File: config.mk
export PLATFORM = asap7
export DESIGN_NAME = load_store_unit_flat
export DESIGN_NICKNAME = d
export VERILOG_FILES = /design/src/rtl/lsu_pkg.sv /design/src/rtl/load_store_unit_if.sv /design/src/rtl/lsu_align.sv /design/src/rtl/load_store_unit.sv /design/src/flat_wrapper.sv
export SDC_FILE = /design/constraint.sdc
export NUM_CORES = 1
export LEC_CHECK = 0
export ABC_AREA = 0
export BUFFER_PORTS_ARGS = -buffer_cell BUFx2_ASAP7_75t_R
export CORE_MARGIN = 1
export CORE_UTILIZATION = 49
export CORNER = BC
export CTS_CLUSTER_SIZE = 25
export DETAILED_ROUTE_END_ITERATION = 16
export GPL_TIMING_DRIVEN = 0
export HOLD_SLACK_MARGIN = 8.0
export PLACE_DENSITY_LB_ADDON = 0.15
export SYNTH_ARGS = -nofsm -noshare
export SYNTH_HDL_FRONTEND = slang
export SYNTH_HIERARCHICAL = 1
export SYNTH_MINIMUM_KEEP_SIZE = 0
export SYNTH_SLANG_ARGS = --single-unit
File: constraint.sdc
# times in ps, capacitances in fF
create_clock -name clk -period 205 [get_ports clk]
set_input_delay 20.5 -clock clk [delete_from_list [all_inputs] [get_ports clk]]
set_output_delay 20.5 -clock clk [all_outputs]
set_load 5 [all_outputs]
File: src/rtl/lsu_pkg.sv
// Shared definitions for the load/store unit: RV64 funct3 codes, FSM state
// encoding and the access-size helper.
package lsu_pkg;

  localparam logic [2:0] F3_B  = 3'b000;
  localparam logic [2:0] F3_H  = 3'b001;
  localparam logic [2:0] F3_W  = 3'b010;
  localparam logic [2:0] F3_D  = 3'b011;
  localparam logic [2:0] F3_BU = 3'b100;
  localparam logic [2:0] F3_HU = 3'b101;
  localparam logic [2:0] F3_WU = 3'b110;

  typedef enum logic [2:0] {
    S_IDLE,
    S_LD_ISSUE,
    S_LD_CAPTURE,
    S_RMW_ISSUE,
    S_RMW_CAPTURE,
    S_ST_WRITE,
    S_RESP
  } lsu_state_t;

  // Access size in bytes; the unsigned variants share the low two bits with the signed ones.
  function automatic logic [3:0] size_bytes(input logic [2:0] funct3);
    logic [3:0] size;
    case (funct3[1:0])
      2'b00:   size = 4'd1;
      2'b01:   size = 4'd2;
      2'b10:   size = 4'd4;
      default: size = 4'd8;
    endcase
    return size;
  endfunction

endpackage

File: src/rtl/load_store_unit_if.sv
// Pipeline request/response and data-memory signals of the load/store unit,
// with views for the pipeline (master), the unit (slave) and the memory.
interface load_store_unit_if;

  logic        req_valid;
  logic        req_ready;
  logic        req_write;
  logic [2:0]  req_funct3;
  logic [63:0] req_addr;
  logic [63:0] req_wdata;
  logic        resp_valid;
  logic [63:0] resp_rdata;
  logic        resp_error;
  logic        mem_read;
  logic        mem_write;
  logic [63:0] mem_address;
  logic [63:0] mem_write_data;
  logic [63:0] mem_read_data;

  modport master (
    output req_valid, req_write, req_funct3, req_addr, req_wdata,
    input  req_ready, resp_valid, resp_rdata, resp_error
  );

  modport slave (
    input  req_valid, req_write, req_funct3, req_addr, req_wdata, mem_read_data,
    output req_ready, resp_valid, resp_rdata, resp_error,
    output mem_read, mem_write, mem_address, mem_write_data
  );

  modport mem (
    input  mem_read, mem_write, mem_address, mem_write_data,
    output mem_read_data
  );

endinterface

File: src/rtl/lsu_align.sv
// Combinational data path of the load/store unit: load byte extraction with
// sign/zero extension, and byte merge of store data into a memory doubleword.
module lsu_align
  import lsu_pkg::*;
(
  input  logic [2:0]  funct3_i,
  input  logic [63:0] mem_rdata_i,
  input  logic [63:0] store_wdata_i,
  output logic [63:0] load_data_o,
  output logic [63:0] store_data_o
);

  logic [3:0] size;
  assign size = size_bytes(funct3_i);

  // Low `size` bytes come from the store data, the rest keep the memory contents.
  generate
    for (genvar gi = 0; gi < 8; gi++) begin : g_merge
      assign store_data_o[8*gi +: 8] = (4'(gi) < size) ? store_wdata_i[8*gi +: 8]
                                                       : mem_rdata_i[8*gi +: 8];
    end
  endgenerate

  always_comb begin
    load_data_o = mem_rdata_i;
    case (funct3_i)
      F3_B:    load_data_o = {{56{mem_rdata_i[7]}},  mem_rdata_i[7:0]};
      F3_H:    load_data_o = {{48{mem_rdata_i[15]}}, mem_rdata_i[15:0]};
      F3_W:    load_data_o = {{32{mem_rdata_i[31]}}, mem_rdata_i[31:0]};
      F3_BU:   load_data_o = {56'd0, mem_rdata_i[7:0]};
      F3_HU:   load_data_o = {48'd0, mem_rdata_i[15:0]};
      F3_WU:   load_data_o = {32'd0, mem_rdata_i[31:0]};
      default: load_data_o = mem_rdata_i;
    endcase
  end

endmodule

File: src/rtl/load_store_unit.sv
// RV64 load/store unit over a doubleword-only data memory port; sub-word stores
// are read-modify-write. Define MISALIGN_TRAP_EN to reject misaligned accesses.
module load_store_unit
  import lsu_pkg::*;
#(
  parameter int unsigned MEM_BYTES = 512
) (
  input  logic              clk,
  input  logic              reset,
  load_store_unit_if.slave  bus
);

  localparam logic [63:0] ADDR_MAX = 64'(MEM_BYTES - 8);

  lsu_state_t  state_q, state_d;
  logic [2:0]  funct3_q, funct3_d;
  logic [63:0] wdata_q, wdata_d;
  logic        req_ready_q, req_ready_d;
  logic        resp_valid_q, resp_valid_d;
  logic        resp_error_q, resp_error_d;
  logic [63:0] resp_rdata_q, resp_rdata_d;
  logic        mem_read_q, mem_read_d;
  logic        mem_write_q, mem_write_d;
  logic [63:0] mem_address_q, mem_address_d;
  logic [63:0] mem_write_data_q, mem_write_data_d;

  logic        accept;
  logic        range_err;
  logic        funct3_err;
  logic        align_err;
  logic        req_err;
  logic [63:0] load_data;
  logic [63:0] store_data;

  assign accept    = bus.req_valid & req_ready_q;
  // A plain compare also catches addresses whose +7 would wrap past 2^64.
  assign range_err = bus.req_addr > ADDR_MAX;
  assign funct3_err = bus.req_write ? bus.req_funct3[2] : (bus.req_funct3 == 3'b111);

`ifdef MISALIGN_TRAP_EN
  logic [3:0] acc_size;
  logic [2:0] align_mask;
  assign acc_size   = size_bytes(bus.req_funct3);
  assign align_mask = 3'(acc_size - 4'd1);
  assign align_err  = |(bus.req_addr[2:0] & align_mask);
`else
  assign align_err  = 1'b0;
`endif

  assign req_err = range_err | funct3_err | align_err;

  lsu_align u_align (
    .funct3_i      (funct3_q),
    .mem_rdata_i   (bus.mem_read_data),
    .store_wdata_i (wdata_q),
    .load_data_o   (load_data),
    .store_data_o  (store_data)
  );

  always_comb begin
    state_d          = state_q;
    funct3_d         = funct3_q;
    wdata_d          = wdata_q;
    resp_error_d     = 1'b0;
    resp_rdata_d     = 64'd0;
    mem_address_d    = mem_address_q;
    mem_write_data_d = mem_write_data_q;

    case (state_q)
      S_IDLE: begin
        if (accept) begin
          funct3_d = bus.req_funct3;
          wdata_d  = bus.req_wdata;
          if (req_err) begin
            state_d      = S_RESP;
            resp_error_d = 1'b1;
          end else if (!bus.req_write) begin
            state_d       = S_LD_ISSUE;
            mem_address_d = bus.req_addr;
          end else if (bus.req_funct3 == F3_D) begin
            state_d          = S_ST_WRITE;
            mem_address_d    = bus.req_addr;
            mem_write_data_d = bus.req_wdata;
          end else begin
            state_d       = S_RMW_ISSUE;
            mem_address_d = bus.req_addr;
          end
        end
      end
      S_LD_ISSUE:    state_d = S_LD_CAPTURE;
      S_LD_CAPTURE: begin
        state_d      = S_RESP;
        resp_rdata_d = load_data;
      end
      S_RMW_ISSUE:   state_d = S_RMW_CAPTURE;
      S_RMW_CAPTURE: begin
        state_d          = S_ST_WRITE;
        mem_write_data_d = store_data;
      end
      S_ST_WRITE:    state_d = S_RESP;
      S_RESP:        state_d = S_IDLE;
      default:       state_d = S_IDLE;
    endcase

    // Outputs are registered copies of what the next state drives.
    req_ready_d  = (state_d == S_IDLE);
    resp_valid_d = (state_d == S_RESP);
    mem_read_d   = (state_d == S_LD_ISSUE) || (state_d == S_RMW_ISSUE);
    mem_write_d  = (state_d == S_ST_WRITE);
  end

  always_ff @(posedge clk) begin
    if (reset) begin
      state_q          <= S_IDLE;
      funct3_q         <= 3'd0;
      wdata_q          <= 64'd0;
      req_ready_q      <= 1'b1;
      resp_valid_q     <= 1'b0;
      resp_error_q     <= 1'b0;
      resp_rdata_q     <= 64'd0;
      mem_read_q       <= 1'b0;
      mem_write_q      <= 1'b0;
      mem_address_q    <= 64'd0;
      mem_write_data_q <= 64'd0;
    end else begin
      state_q          <= state_d;
      funct3_q         <= funct3_d;
      wdata_q          <= wdata_d;
      req_ready_q      <= req_ready_d;
      resp_valid_q     <= resp_valid_d;
      resp_error_q     <= resp_error_d;
      resp_rdata_q     <= resp_rdata_d;
      mem_read_q       <= mem_read_d;
      mem_write_q      <= mem_write_d;
      mem_address_q    <= mem_address_d;
      mem_write_data_q <= mem_write_data_d;
    end
  end

  assign bus.req_ready      = req_ready_q;
  assign bus.resp_valid     = resp_valid_q;
  assign bus.resp_error     = resp_error_q;
  assign bus.resp_rdata     = resp_rdata_q;
  assign bus.mem_read       = mem_read_q;
  assign bus.mem_write      = mem_write_q;
  assign bus.mem_address    = mem_address_q;
  assign bus.mem_write_data = mem_write_data_q;

endmodule
File: src/flat_wrapper.sv
// flat-port wrapper written by rule: the top's interface ports become plain ports
module load_store_unit_flat import lsu_pkg::*;
#(
  parameter int unsigned MEM_BYTES = 512
)
  (clk, reset, bus_req_valid, bus_req_write, bus_req_funct3, bus_req_addr, bus_req_wdata, bus_mem_read_data, bus_req_ready, bus_resp_valid, bus_resp_rdata, bus_resp_error, bus_mem_read, bus_mem_write, bus_mem_address, bus_mem_write_data);
  load_store_unit_if bus_i ();
  input  logic clk;
  input  logic reset;
  input wire logic [$bits(bus_i.req_valid)-1:0] bus_req_valid;
  input wire logic [$bits(bus_i.req_write)-1:0] bus_req_write;
  input wire logic [$bits(bus_i.req_funct3)-1:0] bus_req_funct3;
  input wire logic [$bits(bus_i.req_addr)-1:0] bus_req_addr;
  input wire logic [$bits(bus_i.req_wdata)-1:0] bus_req_wdata;
  input wire logic [$bits(bus_i.mem_read_data)-1:0] bus_mem_read_data;
  output wire logic [$bits(bus_i.req_ready)-1:0] bus_req_ready;
  output wire logic [$bits(bus_i.resp_valid)-1:0] bus_resp_valid;
  output wire logic [$bits(bus_i.resp_rdata)-1:0] bus_resp_rdata;
  output wire logic [$bits(bus_i.resp_error)-1:0] bus_resp_error;
  output wire logic [$bits(bus_i.mem_read)-1:0] bus_mem_read;
  output wire logic [$bits(bus_i.mem_write)-1:0] bus_mem_write;
  output wire logic [$bits(bus_i.mem_address)-1:0] bus_mem_address;
  output wire logic [$bits(bus_i.mem_write_data)-1:0] bus_mem_write_data;
  assign bus_i.req_valid = bus_req_valid;
  assign bus_i.req_write = bus_req_write;
  assign bus_i.req_funct3 = bus_req_funct3;
  assign bus_i.req_addr = bus_req_addr;
  assign bus_i.req_wdata = bus_req_wdata;
  assign bus_i.mem_read_data = bus_mem_read_data;
  assign bus_req_ready = bus_i.req_ready;
  assign bus_resp_valid = bus_i.resp_valid;
  assign bus_resp_rdata = bus_i.resp_rdata;
  assign bus_resp_error = bus_i.resp_error;
  assign bus_mem_read = bus_i.mem_read;
  assign bus_mem_write = bus_i.mem_write;
  assign bus_mem_address = bus_i.mem_address;
  assign bus_mem_write_data = bus_i.mem_write_data;
  load_store_unit #(.MEM_BYTES(MEM_BYTES)) u_core (.clk(clk), .reset(reset), .bus(bus_i));
endmodule
==> flow_metrics.env, run 1 <==
export IMPL_final_cells=2734
export IMPL_grt_pass1_wl_um=8902
export IMPL_end_kind="flip-flop"
export IMPL_rsz0062_at_grt="yes"
export IMPL_grt_start_max_net_pins=16
export IMPL_post_place_cells=2139
export IMPL_yosysWarnings=34
export IMPL_fp_dieH_um=22.23
export IMPL_violations="setup timing"
export IMPL_p_comb_share_pct=49.4
export IMPL_io_buffer_count=387
export IMPL_synth_fp_nets=1803
export IMPL_ff2ff_path_depth=8
export IMPL_final_antenna_net_count=0
export IMPL_hold_viol=0
export IMPL_grt_total_usage_pct=13.95
export IMPL_area_growth_pct=42.33
export IMPL_cp_max_fo=7
export IMPL_clk_latency_ps=78
export IMPL_maxCapViolCount=0
export IMPL_gp_congestion=0.6058
export IMPL_crit_required_ps=279
export IMPL_cts_root_buf="BUFx4"
export IMPL_post_route_period_util_pct=110.1
export IMPL_seqPwrFrac_pct=31.6
export IMPL_first_pass_iters=4
export IMPL_relSlewSlack_pct=83.06
export IMPL_hold_path_class="in2reg"
export IMPL_ys_seq_area_share_pct=38.81
export IMPL_tns_ps=-1939
export IMPL_final_nets=2762
export IMPL_r2r_start="u_core/state_q[2]"
export IMPL_drtIter0Drc=319
export IMPL_clk_path_buf_depth=3
export IMPL_avgSynthCellArea_um2=0.1251
export IMPL_drc=0
export IMPL_wl_per_cell_um=2.219
export IMPL_final_cell_mix="BUFx2 (997), INVx1 (272), DFFHQNx1 (267), OR2x2 (140), NAND2x1 (139)"
export IMPL_coreArea_um2=403.5
export IMPL_cts_num_sinks=267
export IMPL_syn_area_um2=200.6
export IMPL_netSwitchingFraction_pct=35.38
export IMPL_skew_ps=5.268
export IMPL_pre_cts_ws_ps=-42.24
export IMPL_hold_depth=7
export IMPL_synth_cells=1604
export IMPL_die_w_um=22.23
export IMPL_grt_pass1_vias=17072
export IMPL_final_common_cell="BUFx2"
export IMPL_fmax_ghz=4.429
export IMPL_wl_um=6068
export IMPL_cts_buffers_inserted=31
export IMPL_period_minus_slack_ps=225.8
export IMPL_synth_top_flop_cell="DFFHQNx1"
export IMPL_start_kind="flip-flop"
export IMPL_arrival_ps=300
export IMPL_dieArea_um2=494.3
export IMPL_initial_core_util_pct=49.71
export IMPL_internal_power_mw=5.572
export IMPL_setup_viol=137
export IMPL_ys_ff_latch=267
export IMPL_total_leakage_power_nw=196.1
export IMPL_power_density_mw_per_mm2=30200
export IMPL_viasPerCell=6.581
export IMPL_drv_slew=0
export IMPL_diodes=0
export IMPL_peakVddDrop_uv=10470
export IMPL_vias=17992
export IMPL_ios=396
export IMPL_dp_hpwl_um=4175
export IMPL_clkSlewWorstSetupHoldPaths_ps=13
export IMPL_status="finished with violations"
export IMPL_power_mw=8.623
export IMPL_htreeDepth=1
export IMPL_worst_pin_slew_ps=54.19
export IMPL_p_sw_mw=3.051
export IMPL_drive_gt1_share_pct=59.90
export IMPL_critPathKind="reg2reg"
export IMPL_holdWs_ps=12.28
export IMPL_overflow=0
export IMPL_cts_tree="built"
export IMPL_ys_types=35
export IMPL_setup_ws_ps=-20.77
export IMPL_rows=74
export IMPL_hp_start="bus_mem_read_data[21]"
export IMPL_p_clk_share_pct=18.9
export IMPL_synth_async_reset_ratio_pct=0
export IMPL_worstSetupStartpoint="u_core/state_q[2]"
registers in the layout, indices dropped and copies added (netlist names):
| register | count |
|---|---|
| u_core/bus.mem_address | 64 |
| u_core/bus.mem_write_data | 64 |
| u_core/bus.resp_rdata | 64 |
| u_core/wdata_q | 64 |
| u_core/funct3_q | 3 |
| u_core/state_q | 3 |
| u_core/bus.mem_read | 1 |
| u_core/bus.mem_write | 1 |
| u_core/bus.req_ready | 1 |
| u_core/bus.resp_error | 1 |
| u_core/bus.resp_valid | 1 |
metal layers:
layer | wire (um) | share of wire [%] | GRT usage (%) | vias up
M1 | - | - | - | 7119
M6 | 0 | 0 | 0 | 0
M4 | 629 | 10 | 4.919 | 264
M2 | 2244 | 37 | 30.08 | 9373
M3 | 2954 | 49 | 29.30 | 1236
M7 | 0 | 0 | 0 | -
M5 | 240 | 4.0 | 3.457 | 0
power by group through the flow:
stage / clock network, mW / registers, mW / logic [mW]
2_1_floorplan: 0 / 2.78 / 2.79
3_3_place_gp: 0 / 2.80 / 3.40
3_5_place_dp: 0 / 2.80 / 3.42
4_1_cts: 1.64 / 2.73 / 4.12
5_1_grt: 1.70 / 2.74 / 4.40
6_report: 1.63 / 2.73 / 4.26
final cells by class:
class                      count  area (um2)
buffer                       149       16.72
clock buffer                  54       7.640
clock inverter                 2      0.1458
fill                        2042       118.0
inverter                     274       12.03
multi-input combinational    913       97.86
sequential                   267       77.86
tap                          148       4.316
timing repair buffer         927       68.95
critical path: stages, from the launching register on:
cell      delay (ps)
DFFHQNx1          45
NAND2x1           11
OR4x2             37
OR5x1             33
BUFx6f            17
AOI21x1           12
BUFx10            21
BUFx12f           20
OAI21x1            7
cell usage after synthesis (5+ instances only):
library cell  count  share of area, %
INVx1           273               6.0
DFFHQNx1        267                39
OR2x2           140               6.1
NAND2x1         139               6.1
AO21x1          131               5.7
BUFx2           117               4.3
AND2x2           93               4.1
AND3x1           92               4.0
OA211x2          78               4.5
OAI21x1          65               3.8
AO211x2          64               7.4
AO221x2          30               2.4
OR4x1            26               1.3
AO22x1           15              0.98
BUFx3            14              0.61
BUFx6f           12              0.87
NOR2x1           12              0.52
BUFx12f           6              0.78
OR5x1             5              0.29
logic make-up after synthesis:
kind of cell	count (synthesis)	synth area share, %
xor gates and xnor gates	1	0.07995
AOI/OAI and AO/OA	391	25.37
adders and majority gates	1	0.06541
DFF	267	38.81
buffers and inverters	424	12.57
and+or+nand+nor	520	23.11
what timing repair did:
| action | CTS | global route |
|---|---|---|
| pin swaps | 7 | 7 |
| setup buffers | 15 | 4 |
| hold endpoints to repair | 211 | 44 |
| cloned | 7 | 2 |
| setup endpoints to repair | 164 | 172 |
| hold buffers | 444 | 68 |
| resized for setup | 57 | 38 |
path summary, 6_finish.rpt:
| path | to | slack (ps) |
|---|---|---|
| worst max-delay path | u_core/bus.mem_write_data[27] | -21 |
| worst min register to register | u_core/bus.mem_address[50] | 41 |
| worst max register to register | u_core/bus.mem_write_data[27] | -21 |
| worst min-delay path | u_core/bus.mem_write_data[21] | 12 |
through the flow:
stage          instance area (um2)  util (%)
4_1_cts                      278.3     68.98
6_report                     285.5     70.76
5_1_grt                      285.5     70.76
3_3_place_gp                 234.1     58.03
3_5_place_dp                 234.1     58.03
2_1_floorplan                201.6         -
No activity file was read; power rests on OpenSTA's default activity.
==> run 2: changes to the inputs <==
--- a/config.mk
+++ b/config.mk
@@ -15,6 +15,7 @@
 export GPL_TIMING_DRIVEN = 0
 export HOLD_SLACK_MARGIN = 8.0
 export PLACE_DENSITY_LB_ADDON = 0.15
+export SETUP_SLACK_MARGIN = 5.0
 export SYNTH_ARGS = -nofsm -noshare
 export SYNTH_HDL_FRONTEND = slang
 export SYNTH_HIERARCHICAL = 1
==> constraint.sdc (replaced) <==
# times in ps, capacitances in fF
create_clock -name clk -period 190 [get_ports clk]
set_input_delay 19 -clock clk [delete_from_list [all_inputs] [get_ports clk]]
set_output_delay 19 -clock clk [all_outputs]
set_load 5 [all_outputs]
==> run 2 against run 1 <==
The flow still finishes with violations (setup timing). Cell count down 0.59%. Combinational power up 2%. Clock-buffer cell count up 1. Worst hold slack better by 0.20 ps. Setup slack worse by 11 ps. Sequential power up 8.1%. First-iteration DRC count up 14%. Critical path depth unchanged. Critical endpoint is now u_core/bus.mem_write_data[50]. Power up 6.6%. Design area down 0.71%.
==> flow_metrics.env, run 2 (same netlist as run 1, synthesis figures left out) <==
export IMPL_cts_buffers_inserted=31
export IMPL_tns_ps=-3614
export IMPL_setup_viol=181
export IMPL_grt_start_max_net_pins=16
export IMPL_grt_total_usage_pct=14.44
export IMPL_drive_gt1_share_pct=59.65
export IMPL_wl_per_cell_um=2.316
export IMPL_first_pass_iters=4
export IMPL_status="finished with violations"
export IMPL_cts_tree="built"
export IMPL_violations="setup timing"
export IMPL_clk_latency_ps=78
export IMPL_worst_pin_slew_ps=54.41
export IMPL_die_w_um=22.23
export IMPL_drtIter0Drc=365
export IMPL_post_place_cells=2139
export IMPL_final_nets=2744
export IMPL_dieArea_um2=494.3
export IMPL_hold_viol=0
export IMPL_clk_path_buf_depth=3
export IMPL_final_cell_mix="BUFx2 (993), INVx1 (272), DFFHQNx1 (265), OR2x2 (140), NAND2x1 (139)"
export IMPL_htreeDepth=1
export IMPL_peakVddDrop_uv=9717
export IMPL_clkSlewWorstSetupHoldPaths_ps=13
export IMPL_initial_core_util_pct=49.71
export IMPL_power_density_mw_per_mm2=32440
export IMPL_maxCapViolCount=0
export IMPL_dp_hpwl_um=4320
export IMPL_viasPerCell=6.754
export IMPL_cts_root_buf="BUFx4"
export IMPL_ios=396
export IMPL_grt_pass1_wl_um=9184
export IMPL_final_antenna_net_count=0
export IMPL_rsz0062_at_grt="yes"
export IMPL_fillers=2059
export IMPL_multiInputGateArea_um2=97.67
export IMPL_setup_ws_ps=-32.20
export IMPL_holdWs_ps=12.48
export IMPL_pre_cts_ws_ps=-61.85
export IMPL_final_cells=2718
export IMPL_area_growth_pct=41.31
export IMPL_gp_congestion=0.5952
export IMPL_wl_m3_um=2978
export IMPL_m2_length_um=2254
export IMPL_critPathKind="reg2reg"
export IMPL_diodes=0
export IMPL_rows=74
export IMPL_seqCellArea_um2=77.89
export IMPL_dpl_instance_area_um2=234.3
export IMPL_skew_ps=5.865
export IMPL_io_buffer_count=387
export IMPL_crit_required_ps=257
export IMPL_final_common_cell="BUFx2"
export IMPL_period_minus_slack_ps=222.2
export IMPL_route_m4_wl_um=778
export IMPL_overflow=0
export IMPL_vias=18357
export IMPL_cts_num_sinks=267
export IMPL_cp_max_fo=6
export IMPL_coreArea_um2=403.5
export IMPL_fp_dieH_um=22.23
export IMPL_hold_path_class="in2reg"
export IMPL_post_route_period_util_pct=116.9
export IMPL_relSlewSlack_pct=83.00
export IMPL_drv_slew=0
export IMPL_arrival_ps=289
export IMPL_drc=0
export IMPL_grt_pass1_vias=17342
export IMPL_total_leakage_power_nw=191.2
export IMPL_end_kind="flip-flop"
export IMPL_fmax_ghz=4.501
export IMPL_start_kind="flip-flop"
export IMPL_fin_area_um2=283.5
export IMPL_wl_um=6294
run 2: where the power goes:
| part | switching (mW) | internal (mW) | total [mW] |
|---|---|---|---|
| Sequential | 0.139 | 2.81 | 2.95 |
| Clock | 0.805 | 1.10 | 1.91 |
| Combinational | 2.34 | 2.00 | 4.34 |
| Total | 3.29 | 5.91 | 9.20 |
run 2: metal layers:
metal	GRT usage (%)	vias to the layer above	part of all wire, %
M7	0	-	0
M6	0	0	0
M5	3.908	0	4.5
M4	5.182	304	12
M3	29.42	1379	47
M2	31.85	9589	36
M1	-	7085	-
run 2: what timing repair did:
| action | CTS | global route |
|---|---|---|
| gates resized for setup | 44 | 22 |
| pin swaps | 3 | 2 |
| endpoints found under the setup margin | 195 | 223 |
| hold buffers | 444 | 59 |
| setup buffers | 9 | 2 |
| gates cloned | 3 | 4 |
| endpoints found under the hold margin | 211 | 48 |
run 2: worst max-delay path, cell delays in order (launching register included):
cell      delay (ps)
DFFHQNx2          49
NAND2x1           10
OR4x2             34
OR5x1             32
BUFx6f            19
BUFx12f           16
BUFx12f           16
AO211x2           19
OAI21x1            5
run 2: stage by stage:
stage	total power, mW	util, %
floorplan	6.034	-
global placement	6.719	58.07
CTS	9.012	68.85
detailed placement	6.749	58.07
finish	9.197	70.25
global route	9.422	70.25
run 2: worst paths after layout:
check | slack [ps] | cells past startpoint | end | startpoint
hold / removal | 12 | 7 | u_core/bus.mem_write_data[31] | bus_mem_read_data[31]
setup reg to reg | -32 | 8 | u_core/bus.mem_write_data[50] | u_core/state_q[2]
hold reg to reg | 41 | 2 | u_core/bus.mem_address[23] | u_core/bus.mem_address[23]
setup / recovery | -32 | 8 | u_core/bus.mem_write_data[50] | u_core/state_q[2]
run 2: cell type report:
cell class / count / share of cell area [%]
clock buffer: 55 / 2.947
multi-input combinational: 913 / 34.45
sequential: 267 / 27.48
clock inverter: 3 / 0.07715
buffer: 150 / 5.652
timing repair buffer: 908 / 23.63
inverter: 274 / 4.243
tap: 148 / 1.522
